This run uses the IHP SG13G2 PDK with a modified .lib file. The gates' delay, capacitance and power values were changed, so the results differ from those of the original IHP SG13G2. The other PDK files (.lef, .gds, wire RC) are unchanged.

<file path="src/rtl/bullet_ctrl.sv">
// Player bullet generator: fire synchroniser, IDLE/LOAD/FLY flight FSM, pixel renderer, shot/hit counters.
// Optional inter-shot cooldown state enabled by defining BULLET_COOLDOWN_EN.
module bullet_ctrl #(
  parameter int          BULL_W      = 2,
  parameter int          BULL_H      = 6,
  parameter int          BULL_V      = 4,
  parameter int          X_OFF       = 7,
  parameter int          TOP_Y       = 0,
  parameter logic [2:0]  BULL_RGB    = 3'b110,
  parameter int          COOL_FRAMES = 8
) (
  input  logic        clk,
  input  logic        reset,
  input  logic        video_on,
  input  logic [10:0] pix_x,
  input  logic [10:0] pix_y,
  input  logic        fire,
  input  logic [10:0] ship_x,
  input  logic [10:0] ship_y,
  input  logic        hit,
  output logic [10:0] bull_x,
  output logic [10:0] bull_y,
  output logic        bull_active,
  output logic        bull_on,
  output logic [2:0]  rgb,
  output logic [7:0]  shots,
  output logic [7:0]  hits
);

  localparam logic [10:0] LP_H         = 11'(BULL_H);
  localparam logic [10:0] LP_X_OFF     = 11'(X_OFF);
  localparam logic [10:0] LP_V         = 11'(BULL_V);
  localparam logic [10:0] LP_RETIRE_Y  = 11'(TOP_Y + BULL_V);

`ifdef BULLET_COOLDOWN_EN
  typedef enum logic [1:0] {S_IDLE, S_LOAD, S_FLY, S_COOL} state_t;
  localparam state_t      LP_RETIRE_TO = S_COOL;
  localparam logic [7:0]  LP_COOL_LAST = 8'(COOL_FRAMES - 1);
  logic [7:0] r_cool_cnt;
`else
  typedef enum logic [1:0] {S_IDLE, S_LOAD, S_FLY} state_t;
  localparam state_t      LP_RETIRE_TO = S_IDLE;
`endif

  state_t      r_state, w_state_next;
  logic        r_s0, r_s1;
  logic [10:0] r_bull_x, r_bull_y;
  logic [7:0]  r_shots, r_hits;
  logic        w_fire_rise, w_frame_tick;
  logic        w_load, w_hit_retire, w_top_retire, w_step;
  logic [11:0] w_x_end, w_y_end;

  assign w_frame_tick = (pix_y == 11'd481) && (pix_x == 11'd0);
  assign w_fire_rise  = r_s0 & ~r_s1;

  // NOTE: every signal written here gets a default first, so no path leaves one unassigned (no latches).
  always_comb begin
    w_state_next = r_state;
    w_load       = 1'b0;
    w_hit_retire = 1'b0;
    w_top_retire = 1'b0;
    w_step       = 1'b0;
    case (r_state)
      S_IDLE: if (w_fire_rise && ship_y >= LP_H) w_state_next = S_LOAD;
      S_LOAD: begin
        w_load       = 1'b1;
        w_state_next = S_FLY;
      end
      S_FLY: begin
        if (hit)                                         w_hit_retire = 1'b1;
        else if (w_frame_tick && r_bull_y <= LP_RETIRE_Y) w_top_retire = 1'b1;
        else if (w_frame_tick)                           w_step       = 1'b1;
        if (w_hit_retire || w_top_retire) w_state_next = LP_RETIRE_TO;
      end
`ifdef BULLET_COOLDOWN_EN
      S_COOL: if (w_frame_tick && r_cool_cnt == LP_COOL_LAST) w_state_next = S_IDLE;
`endif
      default: w_state_next = S_IDLE;
    endcase
  end

  // NOTE: sequential state uses non-blocking assignments so every flop samples pre-edge values.
  always_ff @(posedge clk) begin
    if (reset) begin
      r_state  <= S_IDLE;
      r_s0     <= 1'b0;
      r_s1     <= 1'b0;
      r_bull_x <= '0;
      r_bull_y <= '0;
      r_shots  <= '0;
      r_hits   <= '0;
    end else begin
      r_state <= w_state_next;
      r_s0    <= fire;
      r_s1    <= r_s0;
      if (w_load) begin
        r_bull_x <= ship_x + LP_X_OFF;
        r_bull_y <= ship_y - LP_H;
        if (r_shots != 8'hFF) r_shots <= r_shots + 8'd1;
      end else if (w_hit_retire || w_top_retire) begin
        r_bull_x <= '0;
        r_bull_y <= '0;
      end else if (w_step) begin
        r_bull_y <= r_bull_y - LP_V;
      end
      if (w_hit_retire && r_hits != 8'hFF) r_hits <= r_hits + 8'd1;
    end
  end

`ifdef BULLET_COOLDOWN_EN
  always_ff @(posedge clk) begin
    if (reset)                                  r_cool_cnt <= '0;
    else if (r_state != S_COOL)                 r_cool_cnt <= '0;
    else if (w_frame_tick)                      r_cool_cnt <= r_cool_cnt + 8'd1;
  end
`endif

  // Widened by one bit so a bullet at the right/bottom edge cannot wrap its extent.
  assign w_x_end = {1'b0, r_bull_x} + 12'(BULL_W - 1);
  assign w_y_end = {1'b0, r_bull_y} + 12'(BULL_H - 1);

  assign bull_active = (r_state == S_FLY);
  assign bull_on     = bull_active
                     && (pix_x >= r_bull_x) && ({1'b0, pix_x} <= w_x_end)
                     && (pix_y >= r_bull_y) && ({1'b0, pix_y} <= w_y_end);
  assign rgb         = (video_on && bull_on) ? BULL_RGB : 3'b000;
  assign bull_x      = r_bull_x;
  assign bull_y      = r_bull_y;
  assign shots       = r_shots;
  assign hits        = r_hits;

endmodule
</file>
<file path="config.mk">
export PLATFORM = ihp-sg13g2
export DESIGN_NAME = bullet_ctrl
export DESIGN_NICKNAME = d
export VERILOG_FILES = /design/src/rtl/bullet_ctrl.sv
export SDC_FILE = /design/constraint.sdc
export NUM_CORES = 1
export LEC_CHECK = 0
export ABC_AREA = 1
export BUFFER_PORTS_ARGS = -buffer_cell sg13g2_buf_2
export CORE_MARGIN = 24
export CORE_UTILIZATION = 56
export CTS_BUF_LIST = sg13g2_buf_16
export CTS_CLUSTER_DIAMETER = 30
export DETAILED_ROUTE_END_ITERATION = 6
export LIB_FILES = /design/modified/sg13g2_stdcell_typ_1p20V_25C.lib
export PLACE_DENSITY = 0.92
export SYNTH_ARGS = -nofsm -noshare
export SYNTH_HDL_FRONTEND = slang
export SYNTH_SLANG_ARGS = --single-unit
</file>
<file path="constraint.sdc">
create_clock -name clk -period 1 [get_ports clk]
set_input_delay 0.1 -clock clk [delete_from_list [all_inputs] [get_ports clk]]
set_output_delay 0.1 -clock clk [all_outputs]
set_load 0.1 [all_outputs]
</file>
<file path="ihp-sg13g2_excerpts/config.mk">
# Excerpt of ihp-sg13g2/config.mk
# A value set with ?= is a default, which the design's own settings replace.
export DONT_USE_CELLS += \
sg13g2_lgcp_1 \
sg13g2_sighold \
sg13g2_slgcp_1 \
sg13g2_dfrbp_2
export IO_PLACER_V ?= Metal2
export IO_PLACER_H ?= Metal3
export MIN_ROUTING_LAYER    ?= Metal2
export MAX_ROUTING_LAYER    ?= Metal5
</file>
<file path="ihp-sg13g2_excerpts/tech.lef">
# Excerpt of ihp-sg13g2/lef/sg13g2_tech.lef
LAYER Metal2
  TYPE ROUTING ;
  DIRECTION VERTICAL ;
  PITCH 0.48 ;
  WIDTH 0.20 ;
END Metal2
LAYER Metal3
  TYPE ROUTING ;
  DIRECTION HORIZONTAL ;
  PITCH 0.42 ;
  WIDTH 0.20 ;
END Metal3
LAYER Metal4
  TYPE ROUTING ;
  DIRECTION VERTICAL ;
  PITCH 0.48 ;
  WIDTH 0.20 ;
END Metal4
LAYER Metal5
  TYPE ROUTING ;
  DIRECTION HORIZONTAL ;
  PITCH 0.42 ;
  WIDTH 0.20 ;
END Metal5
# Excerpt of ihp-sg13g2/lef/sg13g2_stdcell.lef
SITE CoreSite
  CLASS CORE ;
  SIZE 0.48 BY 3.78 ;
END CoreSite
</file>
<file path="ihp-sg13g2_excerpts/setRC.tcl">
# Excerpt of ihp-sg13g2/setRC.tcl
# kohm/um and pF/um, for estimates until the routed wires are extracted.
set_layer_rc -layer Metal2 -resistance 2.53519E-03 -capacitance 1.69121E-04
set_layer_rc -layer Metal3 -resistance 1.54329E-03 -capacitance 1.82832E-04
set_layer_rc -layer Metal4 -resistance 6.31424E-04 -capacitance 1.66454E-04
set_layer_rc -layer Metal5 -resistance 6.84051E-04 -capacitance 8.57431E-05
set_wire_rc -signal -resistance 2.07259E-03 -capacitance 1.73072E-04
set_wire_rc -clock -resistance 2.48603E-03 -capacitance 1.44812E-04
</file>
<file path="ihp-sg13g2_excerpts/modified/cells.lib">
/* modified .lib (not the original values) */
/* An excerpt, not the whole library; the values are the modified ones that the flow read. It holds,
   for a selection of cell families, the type with the most instances after synthesis (run 1). Some
   cells of the worst setup path after layout (run 1) are included. Some of that path's arcs have
   their delay table, with only the index points near the path's slews and loads. The other tables
   are samples, cut to their first index points. Everything else is left out. */
/* /design/modified/sg13g2_stdcell_typ_1p20V_25C.lib (modified) */
library (sg13g2_stdcell_typ_1p20V_25C) {
  delay_model : table_lookup;
  capacitive_load_unit (1,pf);
  leakage_power_unit : "1pW";
  time_unit : "1ns";
  voltage_unit : "1V";
  input_threshold_pct_fall : 50;
  input_threshold_pct_rise : 50;
  nom_voltage : 1.2;
  output_threshold_pct_fall : 50;
  output_threshold_pct_rise : 50;
  slew_lower_threshold_pct_fall : 20;
  slew_lower_threshold_pct_rise : 20;
  slew_upper_threshold_pct_fall : 80;
  slew_upper_threshold_pct_rise : 80;
  power_lut_template (POWER_7x7ds1) {
    variable_1 : input_transition_time;
    variable_2 : total_output_net_capacitance;
  }
  lu_table_template (TIMING_DELAY_7x7ds1) {
    variable_1 : input_net_transition;
    variable_2 : total_output_net_capacitance;
  }
  power_lut_template (passive_POWER_7x1ds1) {
    variable_1 : input_transition_time;
  }
  cell (sg13g2_a21oi_1) {
    area : 9.072;
    cell_leakage_power : 227.809;
    pin (Y) {
      direction : "output";
      function : "!((A1*A2)+B1)";
      max_capacitance : 0.3;
      internal_power () {
        related_pin : "B1";
        rise_power (POWER_7x7ds1) {
          index_1 ("0.0186, 0.0966");
          index_2 ("0.001, 0.0234, 0.039");
          values ( \
            "0.00194021, 0.00232732, 0.00229161", \
            "0.00188878, 0.00211201, 0.00215356" \
          );
        }
      }
    }
    pin (A1) {
      direction : "input";
      capacitance : 0.00241114;
    }
    pin (A2) {
      direction : "input";
      capacitance : 0.00243959;
    }
    pin (B1) {
      direction : "input";
      capacitance : 0.00230263;
    }
  }
  cell (sg13g2_a21oi_2) {
    area : 14.5152;
    pin (Y) {
      direction : "output";
      function : "!((A1*A2)+B1)";
      max_capacitance : 0.6;
      timing () {
        related_pin : "A2";
        timing_sense : negative_unate;
        timing_type : combinational;
        cell_rise (TIMING_DELAY_7x7ds1) {
          index_1 ("0.0186, 0.0966, 0.174");
          index_2 ("0.001, 0.0468");
          values ( \
            "0.0305972, 0.111434", \
            "0.0471292, 0.131314", \
            "0.0567211, 0.148015" \
          );
        }
      }
    }
    pin (A1) {
      direction : "input";
      capacitance : 0.00465043;
    }
    pin (A2) {
      direction : "input";
      capacitance : 0.00486422;
    }
    pin (B1) {
      direction : "input";
      capacitance : 0.00451209;
    }
  }
  cell (sg13g2_and2_1) {
    area : 9.072;
    cell_leakage_power : 293.109;
    pin (X) {
      direction : "output";
      function : "(A*B)";
      max_capacitance : 0.3;
      timing () {
        related_pin : "A";
        timing_sense : positive_unate;
        timing_type : combinational;
        cell_rise (TIMING_DELAY_7x7ds1) {
          index_1 ("0.0186, 0.0966, 0.174");
          index_2 ("0.001, 0.0234, 0.039");
          values ( \
            "0.0550269, 0.112118, 0.148392", \
            "0.0817444, 0.139643, 0.175854", \
            "0.0992771, 0.157862, 0.19426" \
          );
        }
      }
    }
    pin (A) {
      direction : "input";
      capacitance : 0.0021866;
    }
    pin (B) {
      direction : "input";
      capacitance : 0.00218106;
    }
  }
  cell (sg13g2_buf_1) {
    area : 7.2576;
    cell_leakage_power : 159.96;
    pin (X) {
      direction : "output";
      function : "A";
      max_capacitance : 0.3;
    }
    pin (A) {
      direction : "input";
      capacitance : 0.00226339;
    }
  }
  cell (sg13g2_buf_8) {
    area : 23.5872;
    pin (X) {
      direction : "output";
      function : "A";
      max_capacitance : 2.4;
      timing () {
        related_pin : "A";
        timing_sense : positive_unate;
        timing_type : combinational;
        cell_rise (TIMING_DELAY_7x7ds1) {
          index_1 ("0.0966, 0.174");
          index_2 ("0.001, 0.1872, 0.312");
          values ( \
            "0.0833739, 0.149249, 0.188158", \
            "0.105266, 0.172888, 0.211713" \
          );
        }
      }
    }
    pin (A) {
      direction : "input";
      capacitance : 0.00856578;
    }
  }
  cell (sg13g2_dfrbpq_1) {
    area : 48.9888;
    cell_leakage_power : 1199.71;
    pin (Q) {
      direction : "output";
      function : "IQ";
      max_capacitance : 0.3;
    }
    pin (CLK) {
      direction : "input";
      capacitance : 0.00290816;
      internal_power () {
        rise_power (passive_POWER_7x1ds1) {
          index_1 ("0.0186, 0.0966, 0.174");
          values ( \
            "0.0142504, 0.013752, 0.0137861" \
          );
        }
      }
    }
    pin (D) {
      direction : "input";
      capacitance : 0.0014906;
    }
    pin (RESET_B) {
      direction : "input";
      capacitance : 0.00534099;
    }
    ff (IQ,IQN) {
      clear : "RESET_B'";
      clocked_on : "CLK";
      next_state : "D";
    }
  }
  cell (sg13g2_dfrbpq_2) {
    area : 50.8032;
    pin (Q) {
      direction : "output";
      function : "IQ";
      max_capacitance : 0.6;
      timing () {
        related_pin : "CLK";
        timing_sense : non_unate;
        timing_type : rising_edge;
        cell_rise (TIMING_DELAY_7x7ds1) {
          index_1 ("0.0186, 0.0966");
          index_2 ("0.001, 0.0468");
          values ( \
            "0.0887639, 0.1268", \
            "0.108665, 0.146696" \
          );
        }
      }
    }
    pin (CLK) {
      direction : "input";
      capacitance : 0.00291801;
    }
    pin (D) {
      direction : "input";
      capacitance : 0.00149444;
    }
    pin (RESET_B) {
      direction : "input";
      capacitance : 0.00538726;
    }
    ff (IQ,IQN) {
      clear : "RESET_B'";
      clocked_on : "CLK";
      next_state : "D";
    }
  }
  cell (sg13g2_inv_1) {
    area : 5.4432;
    cell_leakage_power : 73.7137;
    pin (Y) {
      direction : "output";
      function : "!(A)";
      max_capacitance : 0.3;
      timing () {
        related_pin : "A";
        timing_sense : negative_unate;
        timing_type : combinational;
        cell_fall (TIMING_DELAY_7x7ds1) {
          index_1 ("0.0186, 0.0966, 0.174");
          index_2 ("0.001, 0.0234");
          values ( \
            "0.0127256, 0.0461748", \
            "0.0253979, 0.075424", \
            "0.0322604, 0.0972128" \
          );
        }
      }
    }
    pin (A) {
      direction : "input";
      capacitance : 0.00255203;
    }
  }
  cell (sg13g2_nand2_1) {
    area : 7.2576;
    cell_leakage_power : 101.557;
    pin (Y) {
      direction : "output";
      function : "!(A*B)";
      max_capacitance : 0.3;
      internal_power () {
        related_pin : "B";
        rise_power (POWER_7x7ds1) {
          index_1 ("0.0186, 0.0966");
          index_2 ("0.001, 0.0234, 0.039");
          values ( \
            "0.00326086, 0.00350749, 0.00346623", \
            "0.00300584, 0.00327993, 0.00328862" \
          );
        }
      }
    }
    pin (A) {
      direction : "input";
      capacitance : 0.00328996;
    }
    pin (B) {
      direction : "input";
      capacitance : 0.00339506;
    }
  }
  cell (sg13g2_nand2_2) {
    area : 10.8864;
    pin (Y) {
      direction : "output";
      function : "!(A*B)";
      max_capacitance : 0.6;
      timing () {
        related_pin : "B";
        timing_sense : negative_unate;
        timing_type : combinational;
        cell_fall (TIMING_DELAY_7x7ds1) {
          index_1 ("0.0186, 0.0966");
          index_2 ("0.001, 0.0468");
          values ( \
            "0.0248195, 0.0985569", \
            "0.0424431, 0.125913" \
          );
        }
      }
    }
    pin (A) {
      direction : "input";
      capacitance : 0.00637445;
    }
    pin (B) {
      direction : "input";
      capacitance : 0.00651297;
    }
  }
  cell (sg13g2_nor2_1) {
    area : 7.2576;
    cell_leakage_power : 151.75;
    pin (Y) {
      direction : "output";
      function : "!(A+B)";
      max_capacitance : 0.3;
    }
    pin (A) {
      direction : "input";
      capacitance : 0.00346638;
    }
    pin (B) {
      direction : "input";
      capacitance : 0.00332773;
    }
  }
  cell (sg13g2_nor2_2) {
    area : 10.8864;
    pin (Y) {
      direction : "output";
      function : "!(A+B)";
      max_capacitance : 0.3;
      timing () {
        related_pin : "A";
        timing_sense : negative_unate;
        timing_type : combinational;
        cell_rise (TIMING_DELAY_7x7ds1) {
          index_1 ("0.0186, 0.0966, 0.174, 0.3294");
          index_2 ("0.001, 0.0234");
          values ( \
            "0.0303338, 0.0817763", \
            "0.0483006, 0.105411", \
            "0.0574346, 0.123762", \
            "0.0682538, 0.152832" \
          );
        }
      }
      timing () {
        related_pin : "B";
        timing_sense : negative_unate;
        timing_type : combinational;
        cell_fall (TIMING_DELAY_7x7ds1) {
          index_1 ("0.0186, 0.0966, 0.174");
          index_2 ("0.001, 0.0234, 0.039");
          values ( \
            "0.015213, 0.03666, 0.0500923", \
            "0.0297476, 0.0670283, 0.0842688", \
            "0.037408, 0.0869053, 0.108958" \
          );
        }
      }
    }
    pin (A) {
      direction : "input";
      capacitance : 0.00661578;
    }
    pin (B) {
      direction : "input";
      capacitance : 0.00638892;
    }
  }
  cell (sg13g2_o21ai_1) {
    area : 9.072;
    cell_leakage_power : 300.137;
    pin (Y) {
      direction : "output";
      function : "!((A1+A2)*B1)";
      max_capacitance : 0.3;
      timing () {
        related_pin : "A1";
        timing_sense : negative_unate;
        timing_type : combinational;
        cell_rise (TIMING_DELAY_7x7ds1) {
          index_1 ("0.0186, 0.0966");
          index_2 ("0.001, 0.0234");
          values ( \
            "0.0474575, 0.158775", \
            "0.0676973, 0.181783" \
          );
        }
      }
    }
    pin (A1) {
      direction : "input";
      capacitance : 0.00333783;
    }
    pin (A2) {
      direction : "input";
      capacitance : 0.00330719;
    }
    pin (B1) {
      direction : "input";
      capacitance : 0.00317753;
    }
  }
  cell (sg13g2_or3_1) {
    area : 12.7008;
    cell_leakage_power : 154.842;
    pin (X) {
      direction : "output";
      function : "(A+B+C)";
      max_capacitance : 0.3;
      timing () {
        related_pin : "A";
        timing_sense : positive_unate;
        timing_type : combinational;
        cell_rise (TIMING_DELAY_7x7ds1) {
          index_1 ("0.0186, 0.0966, 0.174");
          index_2 ("0.001, 0.0234, 0.039");
          values ( \
            "0.0490629, 0.10047, 0.133689", \
            "0.0801359, 0.131843, 0.165032", \
            "0.101262, 0.153798, 0.186958" \
          );
        }
      }
    }
    pin (A) {
      direction : "input";
      capacitance : 0.00215321;
    }
    pin (B) {
      direction : "input";
      capacitance : 0.00209793;
    }
    pin (C) {
      direction : "input";
      capacitance : 0.00199456;
    }
  }
  cell (sg13g2_tiehi) {
    area : 7.2576;
    cell_leakage_power : 77.8086;
    pin (L_HI) {
      direction : "output";
      function : "1";
    }
  }
  cell (sg13g2_xnor2_1) {
    area : 14.5152;
    cell_leakage_power : 266.831;
    pin (Y) {
      direction : "output";
      function : "!(A^B)";
      max_capacitance : 0.3;
      timing () {
        related_pin : "A";
        timing_sense : non_unate;
        timing_type : combinational;
        cell_rise (TIMING_DELAY_7x7ds1) {
          index_1 ("0.0186, 0.0966");
          index_2 ("0.001, 0.0234");
          values ( \
            "0.0505884, 0.173366", \
            "0.0762022, 0.203282" \
          );
        }
      }
    }
    pin (A) {
      direction : "input";
      capacitance : 0.0059591;
    }
    pin (B) {
      direction : "input";
      capacitance : 0.00539361;
    }
  }
}
</file>
The following results are with the modified .lib, not the original.
* Word level (Yosys, flattened, before mapping) *
Index checks and enable logic that the tools add are counted.

storage, ports and cells
  flip-flop bits (word level) = 42
  output and inout bits = 43
  word-level logic and storage cells = 67

operators by class
  add/sub/neg operators = 7
  magnitude comparators = 6
  eq/ne operators = 7
  muxes and demuxes = 21
  bitwise logic cells = 2
  reductions and logical operators = 17

operators by type and width
  operator                                                            count
  two-way mux 11 bit                                                  5
  less-or-equal comparator 11 x 12 -> 1 bit                           2
  greater-or-equal comparator 11 bit                                  2
  subtractor 11 x 3 -> 11 bit, second input constant                  2
  adder 8 x 1 -> 8 bit, second input constant                         2
  inequality test 8 bit, second input constant                        2
  adder 11 x 1 -> 12 bit, second input constant                       1
  adder 11 x 3 -> 12 bit, second input constant                       1
  two-way mux 1 bit                                                   12
  adder 11 x 3 -> 11 bit, second input constant                       1
  equality test 11 x 9 -> 1 bit, second input constant                1
  greater-or-equal comparator 11 x 3 -> 1 bit, second input constant  1
  less-or-equal comparator 11 x 3 -> 1 bit, second input constant     1
  logical NOT 11 bit                                                  1
  logical AND 1 bit                                                   9
  one-hot mux 2 bit (3 select lines)                                  1
  two-way mux 2 bit                                                   2
  AND reduction 2 bit                                                 2
  two-way mux 3 bit                                                   1
  nonzero test 3 bit                                                  1
  equality test 2 x 1 -> 1 bit, second input constant                 1
  equality test 2 bit, second input constant                          1
  logical NOT 2 bit                                                   1
  logical OR 1 bit                                                    2
  other kinds (5)                                                     5

* Longest topological paths before layout *
Gate-level depths: netlist (run 1).

  depth in word-level cells = 10
  mapped depth = 17
  depth with buffers taken out = 15

* Least setup slack after synthesis (run 1) *
Ideal clock, no wire load.

  path type = flip-flop to output port
  from = reg r_bull_y[1] (netlist: bull_y[1])
  to = out rgb[2]
  arrival time = 1.726 ns
  slack = -0.826 ns
  cell stages (with the launch flop) = 13
  path buffers = 2
  cells stage by stage = dfrbpq_1 -> buf_16 -> nand2_2 -> a21oi_2 -> nand3_1 -> nor2_2 -> nand2_2 -> nor3_2 -> nor2b_1 -> inv_2 -> nand3_1 -> nor3_2 -> buf_1

between the ends
  longest elaborated chain between the ends = 5
  elaborated cells between the ends (all ways) = 7
  classes of those cells = add/sub: 1; order compare: 2; mux: 1; reduce/logical: 3

ends and longest elaborated chain
  item                                                                            line      source
  from (decl)                                                                     47        logic [10:0] r_bull_x, r_bull_y;
  from (signal assigned)                                                          98        r_bull_y <= ship_y - LP_H;
  from (signal assigned)                                                          104       r_bull_y <= r_bull_y - LP_V;
  adder 11 x 3 -> 12 bit or greater-or-equal comparator 11 bit (tied branches)    120, 125
  less-or-equal comparator 11 x 12 -> 1 bit or logical AND 1 bit (tied branches)  125       && (pix_y >= r_bull_y) && ({1'b0, pix_y} <= w_y_end);
  logical AND 1 bit *                                                             125
  logical AND 1 bit *                                                             126       assign rgb = (video_on && bull_on) ? BULL_RGB : 3'b000;
  two-way mux 3 bit *                                                             126
  to (decl)                                                                       25        output logic [2:0] rgb,

Mark *: on every way between the ends. The rest lies on a longest branch, timed or not.

* Worst setup path after layout (run 1) *
  from = reg r_bull_y[0] (netlist: bull_y[0])
  to = out rgb[1]

Same word-level chain as after synthesis.

* Use of the excerpt's cells after synthesis (run 1) *
instances and area
  cell              count  area (um^2)
  inv_1             87     473.6
  nand2_1           82     595.1
  a21oi_1           64     580.6
  nor2_1            63     457.2
  dfrbpq_1          42     2,057.5
  o21ai_1           22     199.6
  xnor2_1           12     174.2
  nor2_2            9      98.0
  buf_1             9      65.3
  buf_8             4      94.3
  nand2_2           4      43.5
  a21oi_2           3      43.5
  and2_1            3      27.2
  or3_1             1      12.7
  tiehi             1      7.3
  other types (19)  109    1,142.3
  total             515    6,072.0

* Cell delays on the worst setup path of the routed design (run 1) *
With extracted wires. A load is pins plus wire; the timer also models wire resistance, so a delay can differ from the table's value at that load.

start of the path
  path type = flip-flop to output port
  launch clock arrival = 0.1441 ns

arcs
  cell      timing arc  edges       input wire delay (ns)  input slew (ns)  fanout  load (pF)  arc delay (ns)  output arrival (ns)
  dfrbpq_2  CLK->Q      rise->rise  0.0000                 0.0210           2       0.0135     0.0997          0.2438
  nand2_2   B->Y        rise->fall  0.0002                 0.0216           3       0.0138     0.0462          0.2901
  a21oi_2   A2->Y       fall->rise  0.0002                 0.0379           3       0.0156     0.0606          0.3509
  nand3_1   A->Y        rise->fall  0.0001                 0.0526           2       0.0156     0.1088          0.4598
  nor2_2    A->Y        fall->rise  0.0004                 0.1110           2       0.0124     0.0798          0.5400
  nand2_2   A->Y        rise->fall  0.0002                 0.0568           3       0.0176     0.0579          0.5981
  nor2_2    A->Y        fall->rise  0.0001                 0.0505           3       0.0162     0.0742          0.6724
  nor2_2    B->Y        rise->fall  0.0002                 0.0679           1       0.0088     0.0353          0.7078
  nor2_2    A->Y        fall->rise  0.0001                 0.0278           2       0.0102     0.0538          0.7617
  inv_1     A->Y        rise->fall  0.0001                 0.0454           1       0.0070     0.0275          0.7893
  a21oi_2   A1->Y       fall->rise  0.0001                 0.0203           1       0.0056     0.0342          0.8236
  a21oi_2   A1->Y       rise->fall  0.0000                 0.0300           2       0.0103     0.0362          0.8599
  nor3_2    A->Y        fall->rise  0.0000                 0.0298           2       0.0198     0.1211          0.9811
  buf_8     A->X        rise->rise  0.0002                 0.1208           1       0.1042     0.1254          1.1067

at the end point
  arrival time = 1.1092 ns
  required time = 0.9000 ns
  slack = -0.2092 ns

The following results are with the modified .lib, not the original.
==> results of run 1 <==
==> how the worst max path moves through the flow <==
stage	end	from	slack [ns]	cells past startpoint
after floorplan	rgb[2]	bull_y[1]$_SDFFE_PP0P_	-0.56	12
after global placement	rgb[1]	pix_x[3]	0.01	11
after detailed placement	rgb[1]	pix_x[3]	-0.04	11
after CTS	rgb[1]	bull_x[3]$_SDFFE_PP0P_	-0.15	10
after global routing	rgb[1]	bull_y[0]$_SDFFE_PP0P_	-0.33	13
final	rgb[1]	bull_y[0]$_SDFFE_PP0P_	-0.21	13
==> area by class of cell <==
cell class                 count  area share [%]
multi-input combinational    359           40.89
sequential                    42           26.26
timing repair buffer         140           16.65
inverter                      92           6.696
clock buffer                   9           5.159
tie                           43           3.944
clock inverter                 6          0.4127
==> metal layers <==
metal   track usage, %  vias to the layer above
Metal4           1.103                        2
Metal2           23.82                     1744
Metal5               0                        -
Metal3           11.66                      252
Metal1               -                     1980
==> power groups by stage <==
| stage | combinational [mW] | clock [mW] | sequential (mW) |
|---|---|---|---|
| 2_1_floorplan | 0.489 | 0 | 3.23 |
| 3_3_place_gp | 0.803 | 0 | 3.09 |
| 3_5_place_dp | 0.826 | 0 | 3.09 |
| 4_1_cts | 0.843 | 2.01 | 3.08 |
| 5_1_grt | 0.947 | 2.08 | 3.08 |
| 6_report | 0.882 | 1.99 | 3.08 |
==> worst register-to-register path: cells and delay by family (launching register included) <==
family | cells | stage delay, ns
AO/OA/AOI/OAI | 2 | 0.08
XOR/XNOR | 1 | 0.10
buffers and inverters | 2 | 0.14
flip-flops | 1 | 0.11
AND/OR/NAND/NOR | 6 | 0.44
==> registers in the layout, indices dropped and copies added, names as in the netlist <==
register / count
r_s1: 1
r_state: 2
r_s0: 1
bull_x: 11
bull_y: 11
shots: 8
hits: 8
==> cell usage after synthesis, types with 3 or more instances <==
cell | number | share of area, %
buf_8 | 4 | 1.6
dfrbpq_1 | 42 | 34
nand2_1 | 82 | 9.8
xnor2_1 | 12 | 2.9
nand2_2 | 4 | 0.72
nor2_1 | 63 | 7.5
nand2b_1 | 14 | 2.1
o21ai_1 | 22 | 3.3
nand3_1 | 16 | 2.4
inv_1 | 87 | 7.8
nor3_1 | 19 | 2.8
buf_1 | 9 | 1.1
a21oi_2 | 3 | 0.72
buf_4 | 4 | 0.96
a21oi_1 | 64 | 9.6
nand4_1 | 6 | 1.1
nor2b_1 | 11 | 1.6
a22oi_1 | 20 | 3.6
and2_1 | 3 | 0.45
nor2_2 | 9 | 1.6
==> per-stage QoR <==
stage | power [mW] | setup slack (ns) | std cells | utilization (%)
floorplan | 3.715 | -0.5559 | 556 | -
global placement | 3.891 | 0.01081 | 663 | 71.56
detailed placement | 3.918 | -0.04491 | 663 | 71.56
CTS | 5.924 | -0.1514 | 681 | 76.55
global route | 6.106 | -0.3311 | 691 | 77.65
finish | 5.948 | -0.2092 | 691 | 77.65
==> repair_timing <==
item | CTS | global route
setup buffers | 3 | 10
cloned | 0 | 0
pin swaps | 8 | 10
gates resized for setup | 10 | 7
setup endpoints to repair | 3 | 20
==> kinds of logic after synthesis <==
kind of cell | share of synthesized area (%)
compound gates | 17.56
xor+xnor | 3.108
buf+inv | 13.33
flops | 33.89
other cells | 0.2390
simple gates | 31.88
==> impl_metrics.json, run 1 <==
{
  "crit_slowest_cell": "buf_8",
  "nFillCells": 440,
  "top_layer": "Metal5",
  "combPwrFrac_pct": 14.8,
  "switching_share_pct": 19.08,
  "drtPass1Iterations": 5,
  "antenna-diode-count": 0,
  "final_common_cell": "inv_1",
  "syn_area_per_cell_um2": 11.79,
  "drc": 0,
  "grt_pass1_vias": 3683,
  "rows": 26,
  "hold_viol": 0,
  "syn_to_final_growth_pct": 30.30,
  "power.density_nw_per_um2": 751.7,
  "setup.worst_path.class": "register to primary output",
  "p_int_mw": 4.813,
  "drt-metal2-wl_um": 8257,
  "setup_viol": 3,
  "synth-seq-area-share_pct": 33.89,
  "fin_skew_ns": 0.005602,
  "die_h_um": 152.1,
  "core_area_um2": 10190,
  "grt_usage_pct": 8.753,
  "final_cell_mix": "inv_1 (92), buf_2 (91), nand2_1 (80)",
  "cpLargestDelayFamily": "simple AND/OR/NAND/NOR gates",
  "violations": "setup timing",
  "crit_path_start_kind": "register",
  "slew_headroom_pct": 91.52,
  "critPathMaxStageDelay_ns": 0.13,
  "min_path_type": "input port to register",
  "grt_max_degree": 9,
  "synth_cells": 515,
  "grt_pass1_wl_um": 23390,
  "cts_sinks": 42,
  "pin_count": 92,
  "multi_input_area_um2": 3235,
  "clkSlewWorstSetupHoldPaths_ns": 0.02,
  "layout_setup_ws_ns": -0.2092,
  "max-cap-violations": 0,
  "placed_cell_area_um2": 7292,
  "rr_endpoint": "bull_y[9]$_SDFFE_PP0P_",
  "rr_startpoint": "bull_y[3]$_SDFFE_PP0P_",
  "drv_slew": 0,
  "initial_core_util_pct": 59.60,
  "cts_root_buffer": "buf_16",
  "syn_area_um2": 6073,
  "worstHoldStart": "fire",
  "die_x_um": 152.1,
  "wl_per_cell_um": 22.66,
  "finalCritPeriodShare_pct": 120.9,
  "required_ns": 0.90,
  "leakagePower_nw": 307.8,
  "ff_latch_area_um2": 2077,
  "pwr-share-clk_pct": 33.4,
  "fin_crit_ns": 1.209,
  "wl_metal4_um": 1426,
  "cts_buffers": 9,
  "cp_max_fo": 3,
  "worst_pin_slew_ns": 0.2125,
  "hold_ws_ns": 0.07571,
  "cp.arrival_ns": 1.11,
  "synth_ff_type": "dfrbpq_1",
  "vias": 3978,
  "fin_nets": 736,
  "hpwl_um": 12060,
  "viasPerCell": 5.757,
  "cts-hold-fix-buffers": 0,
  "rsz0062_at_grt": "true",
  "r2r_slack_ns": 0.07,
  "h-tree-depth": 3,
  "stdcell_area_um2": 7913,
  "antenna_found_initial": 0,
  "hold_depth": 2,
  "cts_tree": "built",
  "drive_gt1_share_pct": 22.43,
  "tap_cells": 0,
  "path_buf_inv": 2,
  "cp-end-kind": "primary output",
  "crit_chain": "nand2_2 > a21oi_2 > nand3_1 > nor2_2 > nand2_2 > nor2_2 > nor2_2 > nor2_2 > inv_1 > a21oi_2 > a21oi_2 > nor3_2 > buf_8",
  "wl_metal3_um": 5931,
  "clk_latency_ns": 0.14,
  "first_iter_violations": 418,
  "ctsLongestPathBuffers": 2,
  "numPortBuffers": 90,
  "ys_types": 34,
  "switchingPower_mw": 1.135,
  "gp_congestion": 0.5339,
  "drv_fanout": 0,
  "synth-seq-cells": 42,
  "antenna_left": 0,
  "grt_overflow": 0,
  "power_frac_seq_pct": 51.7,
  "hold_path_end": "r_s0$_SDFF_PP0_",
  "tns_ns": -0.6143,
  "synth_warnings": 1,
  "die-area_um2": 23150,
  "crit_top_cell": "nor2_2",
  "r2r_cells": 11,
  "worst_ir_drop_vdd_uv": 12900,
  "outcome": "complete, but fails checks",
  "routed_wl_um": 15660,
  "timing.fmax_ghz": 0.8270
}
Power figures use the tool's default switching activity.
==> inputs of run 2 (changes only) <==
Settings changed: SKIP_CTS_REPAIR_TIMING from default to 1.
The following results are with the modified .lib, not the original.
==> impl_metrics.json, run 2 (synthesized netlist as in run 1, its figures left out) <==
{
  "required_ns": 0.90,
  "worstHoldStart": "fire",
  "vias": 3912,
  "tns_ns": -0.4693,
  "core_area_um2": 10190,
  "cp-end-kind": "primary output",
  "fin_nets": 733,
  "ctsLongestPathBuffers": 2,
  "final_common_cell": "buf_2",
  "final_cell_mix": "buf_2 (94), inv_1 (92), nand2_1 (79)",
  "grt_max_degree": 9,
  "fin_cells": 688,
  "power_frac_seq_pct": 51.8,
  "hpwl_um": 12060,
  "initial_core_util_pct": 59.60,
  "syn_to_final_growth_pct": 29.94,
  "power.density_nw_per_um2": 753.1,
  "switchingPower_mw": 1.129,
  "drtPass1Iterations": 4,
  "final_core_util_pct": 77.44,
  "first_iter_violations": 419,
  "fin_crit_ns": 1.157,
  "min_path_type": "input port to register",
  "wl_per_cell_um": 22.72,
  "nFillCells": 441,
  "worst_pin_slew_ns": 0.2112,
  "finalCritPeriodShare_pct": 115.7,
  "pwr-share-clk_pct": 33.3,
  "p_int_mw": 4.813,
  "die_x_um": 152.1,
  "cp.arrival_ns": 1.06,
  "drive_gt1_share_pct": 23.26,
  "crit_start": "bull_x[1]$_SDFFE_PP0P_",
  "gp_congestion": 0.5339,
  "leakagePower_nw": 308.0,
  "drv_slew": 0,
  "outcome": "complete, but fails checks",
  "antenna_found_initial": 0,
  "dpl_worst_slack_ns": -0.04491,
  "worst_ir_drop_vdd_uv": 12730,
  "crit_path_start_kind": "register",
  "grt_pass1_vias": 3611,
  "busiest_layer": "Metal2",
  "dp.cells": 663,
  "routed_wl_um": 15630,
  "fin_skew_ns": 0.0009249,
  "rsz0062_at_grt": "true",
  "tap_cells": 0,
  "rr_startpoint": "bull_y[2]$_SDFFE_PP0P_",
  "setup.worst_path.class": "register to primary output",
  "rows": 26,
  "pin_count": 92,
  "drc": 0,
  "cts_sinks": 42,
  "layout_setup_ws_ns": -0.1574,
  "clk_latency_ns": 0.14,
  "grt_usage_pct": 8.542,
  "stdcell_area_um2": 7891,
  "cts_root_buffer": "buf_16",
  "violations": "setup timing",
  "die_h_um": 152.1,
  "metal3_usage_pct": 11.54,
  "ff_latch_area_um2": 2077,
  "setup_viol": 3,
  "clkSlewWorstSetupHoldPaths_ns": 0.02,
  "max-cap-violations": 0,
  "combPwrFrac_pct": 14.9,
  "cts_tree": "built",
  "hold_viol": 0,
  "drv_fanout": 0,
  "cp_max_fo": 4,
  "cts_buffers": 9,
  "grt_overflow": 0,
  "die-area_um2": 23150,
  "use_metal2_pct": 23.27,
  "antenna-diode-count": 0,
  "antenna_left": 0,
  "grt_util_metal4_pct": 0.8319,
  "timing.fmax_ghz": 0.8640,
  "viasPerCell": 5.686,
  "multi_input_area_um2": 3246,
  "grt_pass1_wl_um": 22870,
  "placed_cell_area_um2": 7292,
  "slew_headroom_pct": 91.58,
  "numPortBuffers": 90,
  "h-tree-depth": 3,
  "switching_share_pct": 19.00
}
-- run 2: changes by cell type in the layout (fill, tap and decap cells not counted), sizes merged --
cell  delta
buf      -3
-- run 2: area by class of cell --
cell class	count	share of cell area (%)
clock buffer	9	5.174
multi-input combinational	359	41.14
inverter	92	6.714
timing repair buffer	137	16.28
clock inverter	6	0.4139
sequential	42	26.33
tie	43	3.955
-- run 2: metal layers --
layer,up-vias,wire [um]
Metal4,2,1422
Metal2,1729,8166
Metal3,214,6038
Metal5,-,7
Metal1,1967,-
-- run 2: final timing paths --
check	slack, ns	depth (start not counted)	to
worst min register to register	0.13	1	r_state[0]$_SDFFE_PP0P_
worst max-delay path	-0.16	12	rgb[1]
worst max register to register	0.03	11	bull_y[9]$_SDFFE_PP0P_
worst min-delay path	0.08	2	r_s0$_SDFF_PP0_
-- run 2: through the flow --
stage | hold WS, ns | power (mW)
after floorplan | 0.1233 | 3.715
after global placement | 0.1295 | 3.891
after detailed placement | 0.1329 | 3.918
after CTS | 0.06301 | 5.917
after global routing | 0.07395 | 6.096
final | 0.07541 | 5.943
-- run 2: power groups by stage --
stage | Clock, mW | Combinational, mW | Sequential (mW)
2_1_floorplan | 0 | 0.489 | 3.23
3_3_place_gp | 0 | 0.803 | 3.09
3_5_place_dp | 0 | 0.826 | 3.09
4_1_cts | 2.01 | 0.837 | 3.07
5_1_grt | 2.06 | 0.952 | 3.08
6_report | 1.98 | 0.885 | 3.08
-- run 2: worst max-delay path, cell delays in order (launching register included) --
cell	delay (ns)
dfrbpq_2	0.10
buf_2	0.08
nand2b_1	0.07
nand2_2	0.04
nor2_1	0.03
nor2_2	0.04
nand3_1	0.06
nor2_1	0.05
nand2_1	0.05
a21oi_2	0.04
nand3_1	0.09
nor3_2	0.13
buf_8	0.13
==> inputs of run 3 (changes only) <==
Settings changed: CORE_ASPECT_RATIO from default to 1.75, CORE_UTILIZATION 56 to 40, PLACE_DENSITY 0.92 to 0.71.
Clock period 1 ns to 1.5 ns, I/O delays scaled along.
The following results are with the modified .lib, not the original.
==> impl_metrics.json, run 3 (synthesized netlist as in run 1, its figures left out) <==
{
  "switchingPower_mw": 0.7308,
  "grt_pass1_wl_um": 22330,
  "rr_endpoint": "bull_y[10]$_SDFFE_PP0P_",
  "cts_tree": "built",
  "power_frac_seq_pct": 52.4,
  "clk_latency_ns": 0.14,
  "cts_buffers": 9,
  "cts_sinks": 42,
  "placed_cell_area_um2": 7051,
  "cp.arrival_ns": 1.19,
  "wl_per_cell_um": 21.55,
  "min_path_type": "input port to register",
  "numPortBuffers": 90,
  "hold_path_end": "r_s0$_SDFF_PP0_",
  "setup.worst_path.class": "register to primary output",
  "fin_crit_ns": 1.341,
  "first_iter_violations": 162,
  "cp_max_fo": 7,
  "layout_setup_ws_ns": 0.1594,
  "max-cap-violations": 0,
  "grt_pass1_vias": 3483,
  "outcome": "completed",
  "leakagePower_nw": 675.3,
  "pin_count": 92,
  "p_int_mw": 3.185,
  "fin_cells": 660,
  "final_common_cell": "inv_1",
  "die-area_um2": 29780,
  "setup_viol": 0,
  "cp-end-kind": "primary output",
  "r2r_slack_ns": 0.38,
  "dpl_worst_slack_ns": 0.2800,
  "die_h_um": 211.0,
  "power.density_nw_per_um2": 522.3,
  "antenna_found_initial": 0,
  "ctsLongestPathBuffers": 2,
  "switching_share_pct": 18.66,
  "slew_headroom_pct": 91.48,
  "grt_max_degree": 9,
  "syn_to_final_growth_pct": 23.45,
  "antenna_left": 0,
  "cpLargestDelayFamily": "simple AND/OR/NAND/NOR gates",
  "grt_usage_pct": 6.700,
  "clkSlewWorstSetupHoldPaths_ns": 0.02,
  "hpwl_um": 12160,
  "core_area_um2": 14780,
  "fin_nets": 704,
  "final_cell_mix": "inv_1 (94), buf_2 (91), nand2_1 (82)",
  "worstHoldStart": "fire",
  "final_core_util_pct": 50.71,
  "crit_chain": "nand2_2 > a21oi_2 > nand3_1 > nor2_2 > nand2_2 > nor3_2 > nor2b_1 > inv_2 > nand3_1 > nor3_2 > buf_2",
  "routed_wl_um": 14220,
  "rows": 42,
  "drtPass1Iterations": 4,
  "fin_skew_ns": 0.002517,
  "hold_depth": 2,
  "p_total_mw": 3.916,
  "worst_pin_slew_ns": 0.2137,
  "critPathMaxStageDelay_ns": 0.21,
  "h-tree-depth": 3,
  "combPwrFrac_pct": 13.7,
  "gp_congestion": 0.5212,
  "drc": 0,
  "stdcell_area_um2": 7497,
  "antenna-diode-count": 0,
  "dp.cells": 644,
  "viasPerCell": 5.327,
  "worst_ir_drop_vdd_uv": 10020,
  "grt_overflow": 0,
  "path_buf_inv": 2,
  "hold_viol": 0,
  "tap_cells": 0,
  "timing.fmax_ghz": 0.7460,
  "finalCritPeriodShare_pct": 89.37,
  "pwr-share-clk_pct": 33.9,
  "r2r_cells": 14,
  "drive_gt1_share_pct": 19.70,
  "drv_slew": 0,
  "initial_core_util_pct": 41.08,
  "crit_path_start_kind": "register",
  "rsz0062_at_grt": "false",
  "die_x_um": 141.1,
  "crit_slowest_cell": "buf_2",
  "rr_startpoint": "bull_y[5]$_SDFFE_PP0P_",
  "crit_start": "bull_y[0]$_SDFFE_PP0P_",
  "vias": 3516,
  "drv_fanout": 0,
  "cts_root_buffer": "buf_16",
  "required_ns": 1.35
}
## run 3: cell types whose count changed in the layout (fill, tap and decap cells not counted), sizes merged
cell,delta
buf,-29
inv,+1
## run 3: layout make-up
class	instances	area, um2
timing repair buffer	108	948.9
fill	958	7287
multi-input combinational	359	3195
sequential	42	2067
clock buffer	9	408.2
inverter	92	528.0
clock inverter	7	38.10
tie	43	312.1
## run 3: worst max-delay path by stage
stage                     slack [ns]      to  depth (start not counted)
after detailed placement        0.28  rgb[2]                         11
after global placement          0.29  rgb[1]                         13
after CTS                       0.12  rgb[2]                         11
final                           0.16  rgb[2]                         11
after global routing            0.02  rgb[1]                         11
after floorplan                -0.11  rgb[2]                         12
## run 3: power by group through the flow
stage / combinational (mW) / sequential [mW] / clock (mW)
finish: 0.537 / 2.05 / 1.33
global route: 0.589 / 2.05 / 1.39
CTS: 0.536 / 2.05 / 1.35
detailed placement: 0.533 / 2.06 / 0
global placement: 0.528 / 2.06 / 0
floorplan: 0.326 / 2.15 / 0
## run 3: metrics by stage
stage	setup TNS, ns	hold WS, ns
floorplan	-0.1059	0.1233
global placement	0	0.1263
detailed placement	0	0.1320
CTS	0	0.1128
global route	0	0.1185
finish	0	0.1270
## run 3: layer usage
layer   vias to the layer above  GRT usage, %  wire length (um)
Metal1                     1917             -                 -
Metal2                     1502         18.36              8066
Metal3                       95         8.979              5341
Metal4                        2        0.5537               793
Metal5                        -             0                21
